$ cat src/rtl/serial_frame_tx.sv
// serial_frame_tx: buffered start-bit, MSB-first serial transmitter
// with divided line clock, ready/valid FIFO input and status flags.
module serial_frame_tx #(
  parameter int CLK_DIV    = 2,
  parameter int FIFO_DEPTH = 4,
  parameter int GAP_BITS   = 1
) (
  input  logic                        Clk,
  input  logic                        nRst,
  input  logic [7:0]                  InData,
  input  logic                        InValid,
  output logic                        InReady,
  output logic                        SoClk,
  output logic                        SDout,
  output logic                        Busy,
  output logic                        FrameDone,
  output logic [$clog2(FIFO_DEPTH):0] Level
);

  localparam int AW = $clog2(FIFO_DEPTH);
  localparam int LW = AW + 1;
  localparam int DW = (CLK_DIV > 1) ? $clog2(CLK_DIV) : 1;
  localparam int GW = (GAP_BITS > 1) ? $clog2(GAP_BITS) : 1;
  localparam int GAP_LAST = (GAP_BITS > 0) ? GAP_BITS - 1 : 0;

  localparam logic [DW-1:0] DIV_MAX = DW'(CLK_DIV - 1);
  localparam logic [GW-1:0] GAP_MAX = GW'(GAP_LAST);
  localparam logic [LW-1:0] FULL    = LW'(FIFO_DEPTH);

  typedef enum logic [1:0] {
    S_IDLE,
    S_START,
    S_DATA,
    S_GAP
  } state_e;

  state_e          state_q, state_d;
  logic [DW-1:0]   div_q, div_d;
  logic            soclk_q, soclk_d;
  logic            sdout_q, sdout_d;
  logic [7:0]      shreg_q, shreg_d;
  logic [2:0]      bitcnt_q, bitcnt_d;
  logic [GW-1:0]   gapcnt_q, gapcnt_d;
  logic            fdone_q, fdone_d;
  logic [AW-1:0]   wptr_q, wptr_d;
  logic [AW-1:0]   rptr_q, rptr_d;
  logic [LW-1:0]   level_q, level_d;
  logic [7:0]      mem [FIFO_DEPTH];

  logic wrap;
  logic fall_tick;
  logic push;
  logic pop;
  logic empty;
  logic launch;

  // Line clock divider
  always_comb begin
    wrap      = (div_q == DIV_MAX);
    div_d     = wrap ? '0 : div_q + DW'(1);
    soclk_d   = soclk_q ^ wrap;
    fall_tick = wrap & soclk_q;
  end

  assign InReady = (level_q != FULL);
  assign empty   = (level_q == '0);
  assign push    = InValid & InReady;

  always_comb begin
    wptr_d  = push ? wptr_q + AW'(1) : wptr_q;
    rptr_d  = pop  ? rptr_q + AW'(1) : rptr_q;
    level_d = level_q;
    unique case ({push, pop})
      2'b10:   level_d = level_q + LW'(1);
      2'b01:   level_d = level_q - LW'(1);
      default: level_d = level_q;
    endcase
  end

  always_ff @(posedge Clk) begin
    if (push) begin
      mem[wptr_q] <= InData;
    end
  end

  // Line FSM; only moves on the SoClk falling tick
  always_comb begin
    state_d  = state_q;
    sdout_d  = sdout_q;
    shreg_d  = shreg_q;
    bitcnt_d = bitcnt_q;
    gapcnt_d = gapcnt_q;
    fdone_d  = 1'b0;
    pop      = 1'b0;
    launch   = 1'b0;
    if (fall_tick) begin
      unique case (state_q)
        S_IDLE: begin
          launch = 1'b1;
        end
        S_START: begin
          sdout_d  = shreg_q[7];
          shreg_d  = {shreg_q[6:0], 1'b0};
          bitcnt_d = '0;
          state_d  = S_DATA;
        end
        S_DATA: begin
          if (bitcnt_q != 3'd7) begin
            sdout_d  = shreg_q[7];
            shreg_d  = {shreg_q[6:0], 1'b0};
            bitcnt_d = bitcnt_q + 3'd1;
          end else begin
            fdone_d = 1'b1;
            if (GAP_BITS > 0) begin
              sdout_d  = 1'b0;
              gapcnt_d = '0;
              state_d  = S_GAP;
            end else begin
              launch = 1'b1;
            end
          end
        end
        S_GAP: begin
          if (gapcnt_q == GAP_MAX) begin
            launch = 1'b1;
          end else begin
            gapcnt_d = gapcnt_q + GW'(1);
          end
        end
        default: begin
          state_d = S_IDLE;
          sdout_d = 1'b0;
        end
      endcase
      // Shared end-of-slot decision: start next frame or go idle
      if (launch) begin
        if (!empty) begin
          pop     = 1'b1;
          shreg_d = mem[rptr_q];
          sdout_d = 1'b1;
          state_d = S_START;
        end else begin
          sdout_d = 1'b0;
          state_d = S_IDLE;
        end
      end
    end
  end

  always_ff @(posedge Clk or negedge nRst) begin
    if (!nRst) begin
      state_q  <= S_IDLE;
      div_q    <= '0;
      soclk_q  <= 1'b0;
      sdout_q  <= 1'b0;
      shreg_q  <= '0;
      bitcnt_q <= '0;
      gapcnt_q <= '0;
      fdone_q  <= 1'b0;
      wptr_q   <= '0;
      rptr_q   <= '0;
      level_q  <= '0;
    end else begin
      state_q  <= state_d;
      div_q    <= div_d;
      soclk_q  <= soclk_d;
      sdout_q  <= sdout_d;
      shreg_q  <= shreg_d;
      bitcnt_q <= bitcnt_d;
      gapcnt_q <= gapcnt_d;
      fdone_q  <= fdone_d;
      wptr_q   <= wptr_d;
      rptr_q   <= rptr_d;
      level_q  <= level_d;
    end
  end

  assign SoClk     = soclk_q;
  assign SDout     = sdout_q;
  assign FrameDone = fdone_q;
  assign Level     = level_q;
  assign Busy      = (state_q != S_IDLE) | ~empty;

endmodule

$ cat config.mk
export PLATFORM = asap7
export DESIGN_NAME = serial_frame_tx
export DESIGN_NICKNAME = d
export VERILOG_FILES = /design/src/rtl/serial_frame_tx.sv
export SDC_FILE = /design/constraint.sdc
export NUM_CORES = 1
export LEC_CHECK = 0
export ABC_AREA = 1
export ABC_CLOCK_PERIOD_IN_PS = 430
export BUFFER_PORTS_ARGS = -buffer_cell BUFx2_ASAP7_75t_R
export CORE_MARGIN = 3
export CORE_UTILIZATION = 62
export CORNER = TC
export CTS_BUF_LIST = BUFx4_ASAP7_75t_R
export CTS_CLUSTER_DIAMETER = 50
export CTS_CLUSTER_SIZE = 12
export DETAILED_ROUTE_END_ITERATION = 6
export PLACE_DENSITY = 0.87
export SETUP_SLACK_MARGIN = 20.0
export SYNTH_ARGS = -nofsm -noshare
export SYNTH_HDL_FRONTEND = slang
export SYNTH_SLANG_ARGS = --single-unit
$ cat constraint.sdc
# times in ps, capacitances in fF
create_clock -name Clk -period 430 [get_ports Clk]
set_clock_uncertainty 15 [all_clocks]
set_input_delay 21.5 -clock Clk [delete_from_list [all_inputs] [get_ports Clk]]
set_output_delay 21.5 -clock Clk [all_outputs]
set_load 3 [all_outputs]
==> summary.md, run 1 <==
| Metric | Value |
|---|---|
| Pwr per Cell Area | 17,200 nW/um^2 |
| Synthesized instance count | 306 |
| Vias in the first global route | 2,426 |
| Clock Power Share | 9.6% |
| Status | completed |
| Routability Congestion | 0.561 |
| Leakage power | 0.0334 uW |
| Fillers | 325 |
| Worst-path clk slew | 33 ps |
| Gate power share | 50.9% |
| Max VDD drop | 3.59 mV |
| Final wirelength | 697 um |
| Syn avg cell area | 0.141 sq um |
| DRC errors left | 0 |
| CTS Buf Count | 5 |
| Post-layout net count | 383 |
| FMAX | 2.93 GHz |
| Area of the multi-input gates | 21.5 sq um |
| Area contributors post-synth | DFFHQNx1 (22%), DFFASRHQNx1 (21%), NOR2x1 (8.1%) |
| Row Count | 29 |
| Ys flop type | DFFHQNx1 |
| Top-count cell post-synth | NOR2x1 |
| Critical Path Sink Type | flip-flop |
| Async SR Flop Fraction | 42.9% |
| RSZ-0062 raised after global routing | no |
| CP Launch Type | flip-flop |
| Fin crit period | 341 ps |
| TritonCTS clock tree | done |
| Type of the worst setup path | flip-flop to flip-flop |
| Die Ht | 14.3 um |
| Slack of the worst reg-to-reg path | 89 ps |
| Yosys top cell by area | DFFHQNx1 |
| Share of cells above drive strength 1 | 27.9% |
| GR Util All Layers | 4.14% |
| Boundary Pins | 19 |
| Final Setup Violations | 0 |
| WHS | 0.285 ps |
| Pre-antenna DRT Iters | 4 |
| Vias/cell | 6.19 |
| DP HPWL | 502 um |
| Yosys top cell area share | 21.7% |
| Max FO, Critical Path | 16 |
| Relative slew slack | 52.3% |
| Antenna viol nets, final | 0 |
| Routed len/inst | 1.62 um |
| Worst EP required | 476 ps |
| Register area | 18.4 sq um |
| Ant. Diodes | 0 |
| Global route overflow | 0 |
| 1st-iter DRT viols | 82 |
| R2r endpoint | mem[0][4] |
| Net switching power | 364 uW |
| Synth Cell Area | 43.0 sq um |
| Switching share of power | 43.3% |
| Post-cts repair resize count | 0 |
| Die width | 14.3 um |
| Hold Path Class | input pin to asynchronous set/reset pin |
| Starting Density | 66.5% |
| Largest net degree at the start of global routing | 25 |
| H-tree Lvls | 2 |
| Worst-Skew Late Latency | 61 ps |
| Sequential Power Share | 39.5% |
| Worst-Margin Slew | 153 ps |
| RR Startpoint | Level[0] |
| Fin Setup TNS | 0 ps |
| CTS Sinks | 56 |
| Max Slew Vio Count | 0 |
| Syn-to-layout area delta | 13.4% |
| First-pass GRT wire length | 1150 um |
| Most frequent cells after synthesis | NOR2x1 (40), DFFHQNx1 (32), INVx1 (31) |
| Max Cap Viol | 0 |
| Number of port buffers | 18 |
| Fin crit share | 79.4% |
| DIE AREA | 205 sq um |
| Final hold vios | 0 |
| Worst Path Arrival | 387 ps |
| R2R cell count | 6 |
| Core box area | 64.7 sq um |
| Root buffer cell | BUFx4 |
| Total number of vias | 2,669 |
| Ys Warns | 1 |
| Unique cell type count in the Yosys netlist | 27 |
| Seq/Total Area, Yosys | 42.8% |
| Cell Int Power | 477 uW |
| Synth Register Bits | 56 |
| Maximum clock insertion buffer count | 2 |
==> power by group through the flow <==
stage | sequential (uW) | combinational [uW] | clock (uW)
floorplan | 329 | 387 | 0
global route | 337 | 451 | 85.4
CTS | 332 | 428 | 81.1
finish | 332 | 428 | 81.0
global placement | 337 | 412 | 0
detailed placement | 338 | 419 | 0
==> critical path: stages, from the launching register on <==
cell         delay (ps)
DFFASRHQNx1          84
NAND2x2              30
OA21x2               43
AND3x1               92
NOR2x1               26
AO21x1               26
BUFx2                19
==> logic make-up (layout without fill, tap and decap cells) <==
| group | count (synthesis) | in the layout | synth area share (%) |
|---|---|---|---|
| xor gates and xnor gates | 9 | 9 | 3.35 |
| and+or+nand+nor | 98 | 98 | 23.1 |
| other | 1 | 24 | 0.102 |
| AOI/OAI and AO/OA | 94 | 94 | 23.5 |
| buffers and inverters | 48 | 92 | 7.11 |
| DFF | 56 | 56 | 42.8 |
==> layer usage <==
layer / track usage, % / up-vias / wire (um)
M1: - / 1089 / -
M7: 0 / - / 0
M4: 1.55 / 21 / 55
M6: 0 / 0 / 0
M5: 1.07 / 0 / 23
M3: 8.36 / 121 / 353
M2: 9.06 / 1438 / 265
==> registers in the layout (all words and copies together), names as in the netlist <==
register and count:
mem 32, shreg_q 8, Level 3, bitcnt_q 3
rptr_q 2, state_q 2, wptr_q 2, FrameDone 1
SDout 1, SoClk 1, div_q 1
==> layout make-up <==
type                    count  share of cell area, %
flip-flops and latches     56                   37.8
repair buffers             49                   7.56
inverters                  35                   3.26
clock inverters             3                  0.687
clock buffers               5                   1.05
tie cells                  24                   2.15
multi-input cells         201                   44.1
well taps                  58                   3.47
==> through the flow <==
stage          utilization [%]  setup slack (ps)  cells  power (uW)  instance area [sq um]
6_report                  75.4              88.6    431         841                   48.8
5_1_grt                   75.4              78.8    431         874                   48.8
4_1_cts                   75.2              95.3    429         841                   48.7
3_5_place_dp              71.1               102    396         756                   46.0
3_3_place_gp              71.1               109    396         749                   46.0
2_1_floorplan                -               119    329         716                   44.0
==> cells in the final DEF, fill, tap and decap left out, types with 4 or more instances in the layout <==
cell          n
AO21x1       24
AOI21x1      23
BUFx2        45
BUFx4         5
DFFASRHQNx1  24
DFFHQNx1     32
INVx1        31
INVx2         4
NAND2x1      28
NAND2x2       9
NAND3x1       6
NOR2x1       40
OA21x2       19
OAI21x1      26
TIEHIx1      24
XOR2x2        6
==> timing repair <==
action | 4_1_cts | 5_1_grt
endpoints found under the hold margin | 58 | 3
setup buffers | 0 | 0
hold buffers | 25 | 2
==> worst max path at each step <==
| stage | from | to | depth (start not counted) |
|---|---|---|---|
| global route | Level[0] | mem[0][4] | 6 |
| finish | Level[0] | mem[0][4] | 6 |
| detailed placement | state_q[0] | shreg_q[4] | 8 |
| global placement | state_q[0] | shreg_q[5] | 8 |
| CTS | Level[0] | mem[2][2] | 6 |
| floorplan | state_q[0] | shreg_q[2] | 8 |
No activity file was read; power rests on OpenSTA's default activity.
==> run 2, diff against run 1 <==
ABC_CLOCK_PERIOD_IN_PS = 300   (was 430)
CORE_UTILIZATION = 56   (was 62)
PLACE_DENSITY = 0.83   (was 0.87)
clock period = 300 ps   (was 430 ps; I/O delays follow)
==> run 2 against run 1 <==
Compared with the run above: clock power grew 31%; flip-flop and latch count is the same; sequential share of layout area shrank 2.2 points; highest routed layer unchanged; die area grew 6.2%; largest power group unchanged; cell area grew 6.2%; final cell count grew 7.2%; register-to-register slack lost 65 ps; core utilization shrank 4.2 points; largest cell class unchanged; routed wire length grew 9.6%.
==> summary.md, run 2 (same netlist as run 1, synthesis figures left out) <==
| Metric | Value |
|---|---|
| Pwr per Cell Area | 24,500 nW/um^2 |
| Worst-Margin Slew | 104 ps |
| Share of cells above drive strength 1 | 33.8% |
| Row Count | 31 |
| RR Startpoint | state_q[1] |
| CP endpoint | shreg_q[5] |
| Die width | 14.8 um |
| Max VDD drop | 6.28 mV |
| CP Buf/Inv Count | 1 |
| Global-route layer with the greatest usage | M3 |
| Most common cell after layout, fill and taps aside | BUFx2 |
| Leakage power | 0.0372 uW |
| Vias/cell | 6.12 |
| CTS Sinks | 56 |
| Worst-Skew Late Latency | 60 ps |
| Vias in the first global route | 2,683 |
| CP top delay family | flip-flops |
| R2R cell count | 6 |
| Final Non-Filler Cells | 462 |
| DP HPWL | 514 um |
| Net switching power | 547 uW |
| Total number of vias | 2,828 |
| Commonest cells after routing, fill and taps aside | BUFx2 (48), NOR2x1 (40), DFFHQNx1 (32) |
| Worst Path Arrival | 303 ps |
| Hold Path Class | input pin to asynchronous set/reset pin |
| 1st-iter DRT viols | 44 |
| Syn-to-layout area delta | 20.4% |
| DRC errors left | 0 |
| Worst-path clk slew | 31 ps |
| Final wirelength | 764 um |
| Placed cell count | 407 |
| Boundary Pins | 19 |
| CTS Buf Count | 5 |
| Max FO, Critical Path | 14 |
| Fillers | 346 |
| Levels on crit path | 6 |
| RSZ-0062 raised after global routing | yes |
| Core box area | 72.8 sq um |
| H-tree Lvls | 2 |
| Pre-antenna DRT Iters | 2 |
| Routed len/inst | 1.65 um |
| Critical Path Sink Type | flip-flop |
| Number of port buffers | 18 |
| Max Cap Viol | 0 |
| Slack of the worst reg-to-reg path | 23 ps |
| Ant. Diodes | 0 |
| FMAX | 3.61 GHz |
| First-pass GRT wire length | 1260 um |
| Die Ht | 14.8 um |
| TritonCTS clock tree | done |
| M4 Usage GRT | 1.52% |
| Max reg flops | 32 |
| Critical Path Start | state_q[1] |
| CP cell instances | XOR2x2 -> NOR3x2 -> AOI21x1 -> BUFx6f -> NAND2x1 -> OAI21x1 |
| Cell Int Power | 723 uW |
| Fin crit period | 277 ps |
| CP max stage delay | 87 ps |
| Relative slew slack | 67.5% |
| Worst EP required | 327 ps |
| R2r endpoint | shreg_q[5] |
| Root buffer cell | BUFx4 |
| Status | completed |
| Register area | 18.4 sq um |
| Fin crit share | 92.2% |
| Post-layout util | 71.2% |
| Type of the worst setup path | flip-flop to flip-flop |
| Top Registers | mem x32, shreg_q x8 |
| Total power | 1270 uW |
| GR Util All Layers | 4.38% |
| Global route overflow | 0 |
| WHS | 12.0 ps |
| DIE AREA | 218 sq um |
| Final hold vios | 0 |
| Post-layout net count | 410 |
| Starting Density | 59.1% |
| Max Slew Vio Count | 0 |
| Area of the multi-input gates | 22.2 sq um |
| Antenna viol nets, final | 0 |
| Routability Congestion | 0.558 |
| Sequential Power Share | 36.9% |
| Largest Register | mem |
| Switching share of power | 43.1% |
| Gate power share | 54.8% |
| M3 Use GR | 9.45% |
| CP Launch Type | flip-flop |
| Maximum clock insertion buffer count | 2 |
| Largest net degree at the start of global routing | 25 |
| Final Setup Violations | 0 |
| Clock Power Share | 8.3% |
| M2 usage in global routing | 9.13% |
| CP max-delay cell | DFFASRHQNx1 |
-- run 2: cell type report --
cell class	instances	area share, %
repair buffers	74	11.5
inverters	35	3.09
well taps	62	3.49
flip-flops and latches	56	35.6
clock buffers	5	0.985
clock inverters	3	0.450
tie cells	24	2.03
multi-input cells	203	42.9
-- run 2: how the worst min path moves through the flow --
stage | startpoint | endpoint | slack (ps) | depth (start not counted)
3_3_place_gp | nRst | bitcnt_q[1] | 21 | 1
4_1_cts | InData[4] | mem[0][4] | 11 | 5
5_1_grt | InData[4] | mem[0][4] | 11 | 5
3_5_place_dp | nRst | bitcnt_q[1] | 21 | 1
2_1_floorplan | nRst | FrameDone | -21 | 0
6_report | nRst | bitcnt_q[1] | 12 | 5
-- run 2: power groups by stage --
stage / clock network [uW] / registers (uW) / logic (uW)
global placement: 0 / 478 / 617
finish: 106 / 468 / 697
global route: 113 / 474 / 730
CTS: 107 / 467 / 665
detailed placement: 0 / 479 / 625
floorplan: 0 / 472 / 556
-- run 2: through the flow --
stage / setup WS [ps] / setup TNS, ps / cell area, sq um
after floorplan: -11.1 / -33.2 / 44.1
after global placement: 14.9 / 0 / 46.7
after detailed placement: 9.78 / 0 / 46.7
after CTS: 18.1 / 0 / 50.8
after global routing: 19.1 / 0 / 51.8
final: 23.3 / 0 / 51.8
-- run 2: what timing repair did --
action | 4_1_cts | 5_1_grt
hold buffers | 30 | 0
hold endpoints to repair | 59 | 0
resized for setup | 4 | 5
cloned | 2 | 0
endpoints found under the setup margin | 37 | 35
pin swaps | 5 | 4
setup buffers | 6 | 9
-- run 2: metal layers --
layer	routed length, um	up-vias
M1	-	1142
M2	273	1556
M3	407	115
M4	67	15
M5	16	0
M6	0	0
M7	0	-
-- run 2: tightest hold or removal path, stage by stage --
cell   delay, ps
BUFx2         13
BUFx2         15
BUFx2         16
BUFx2         15
BUFx2         50
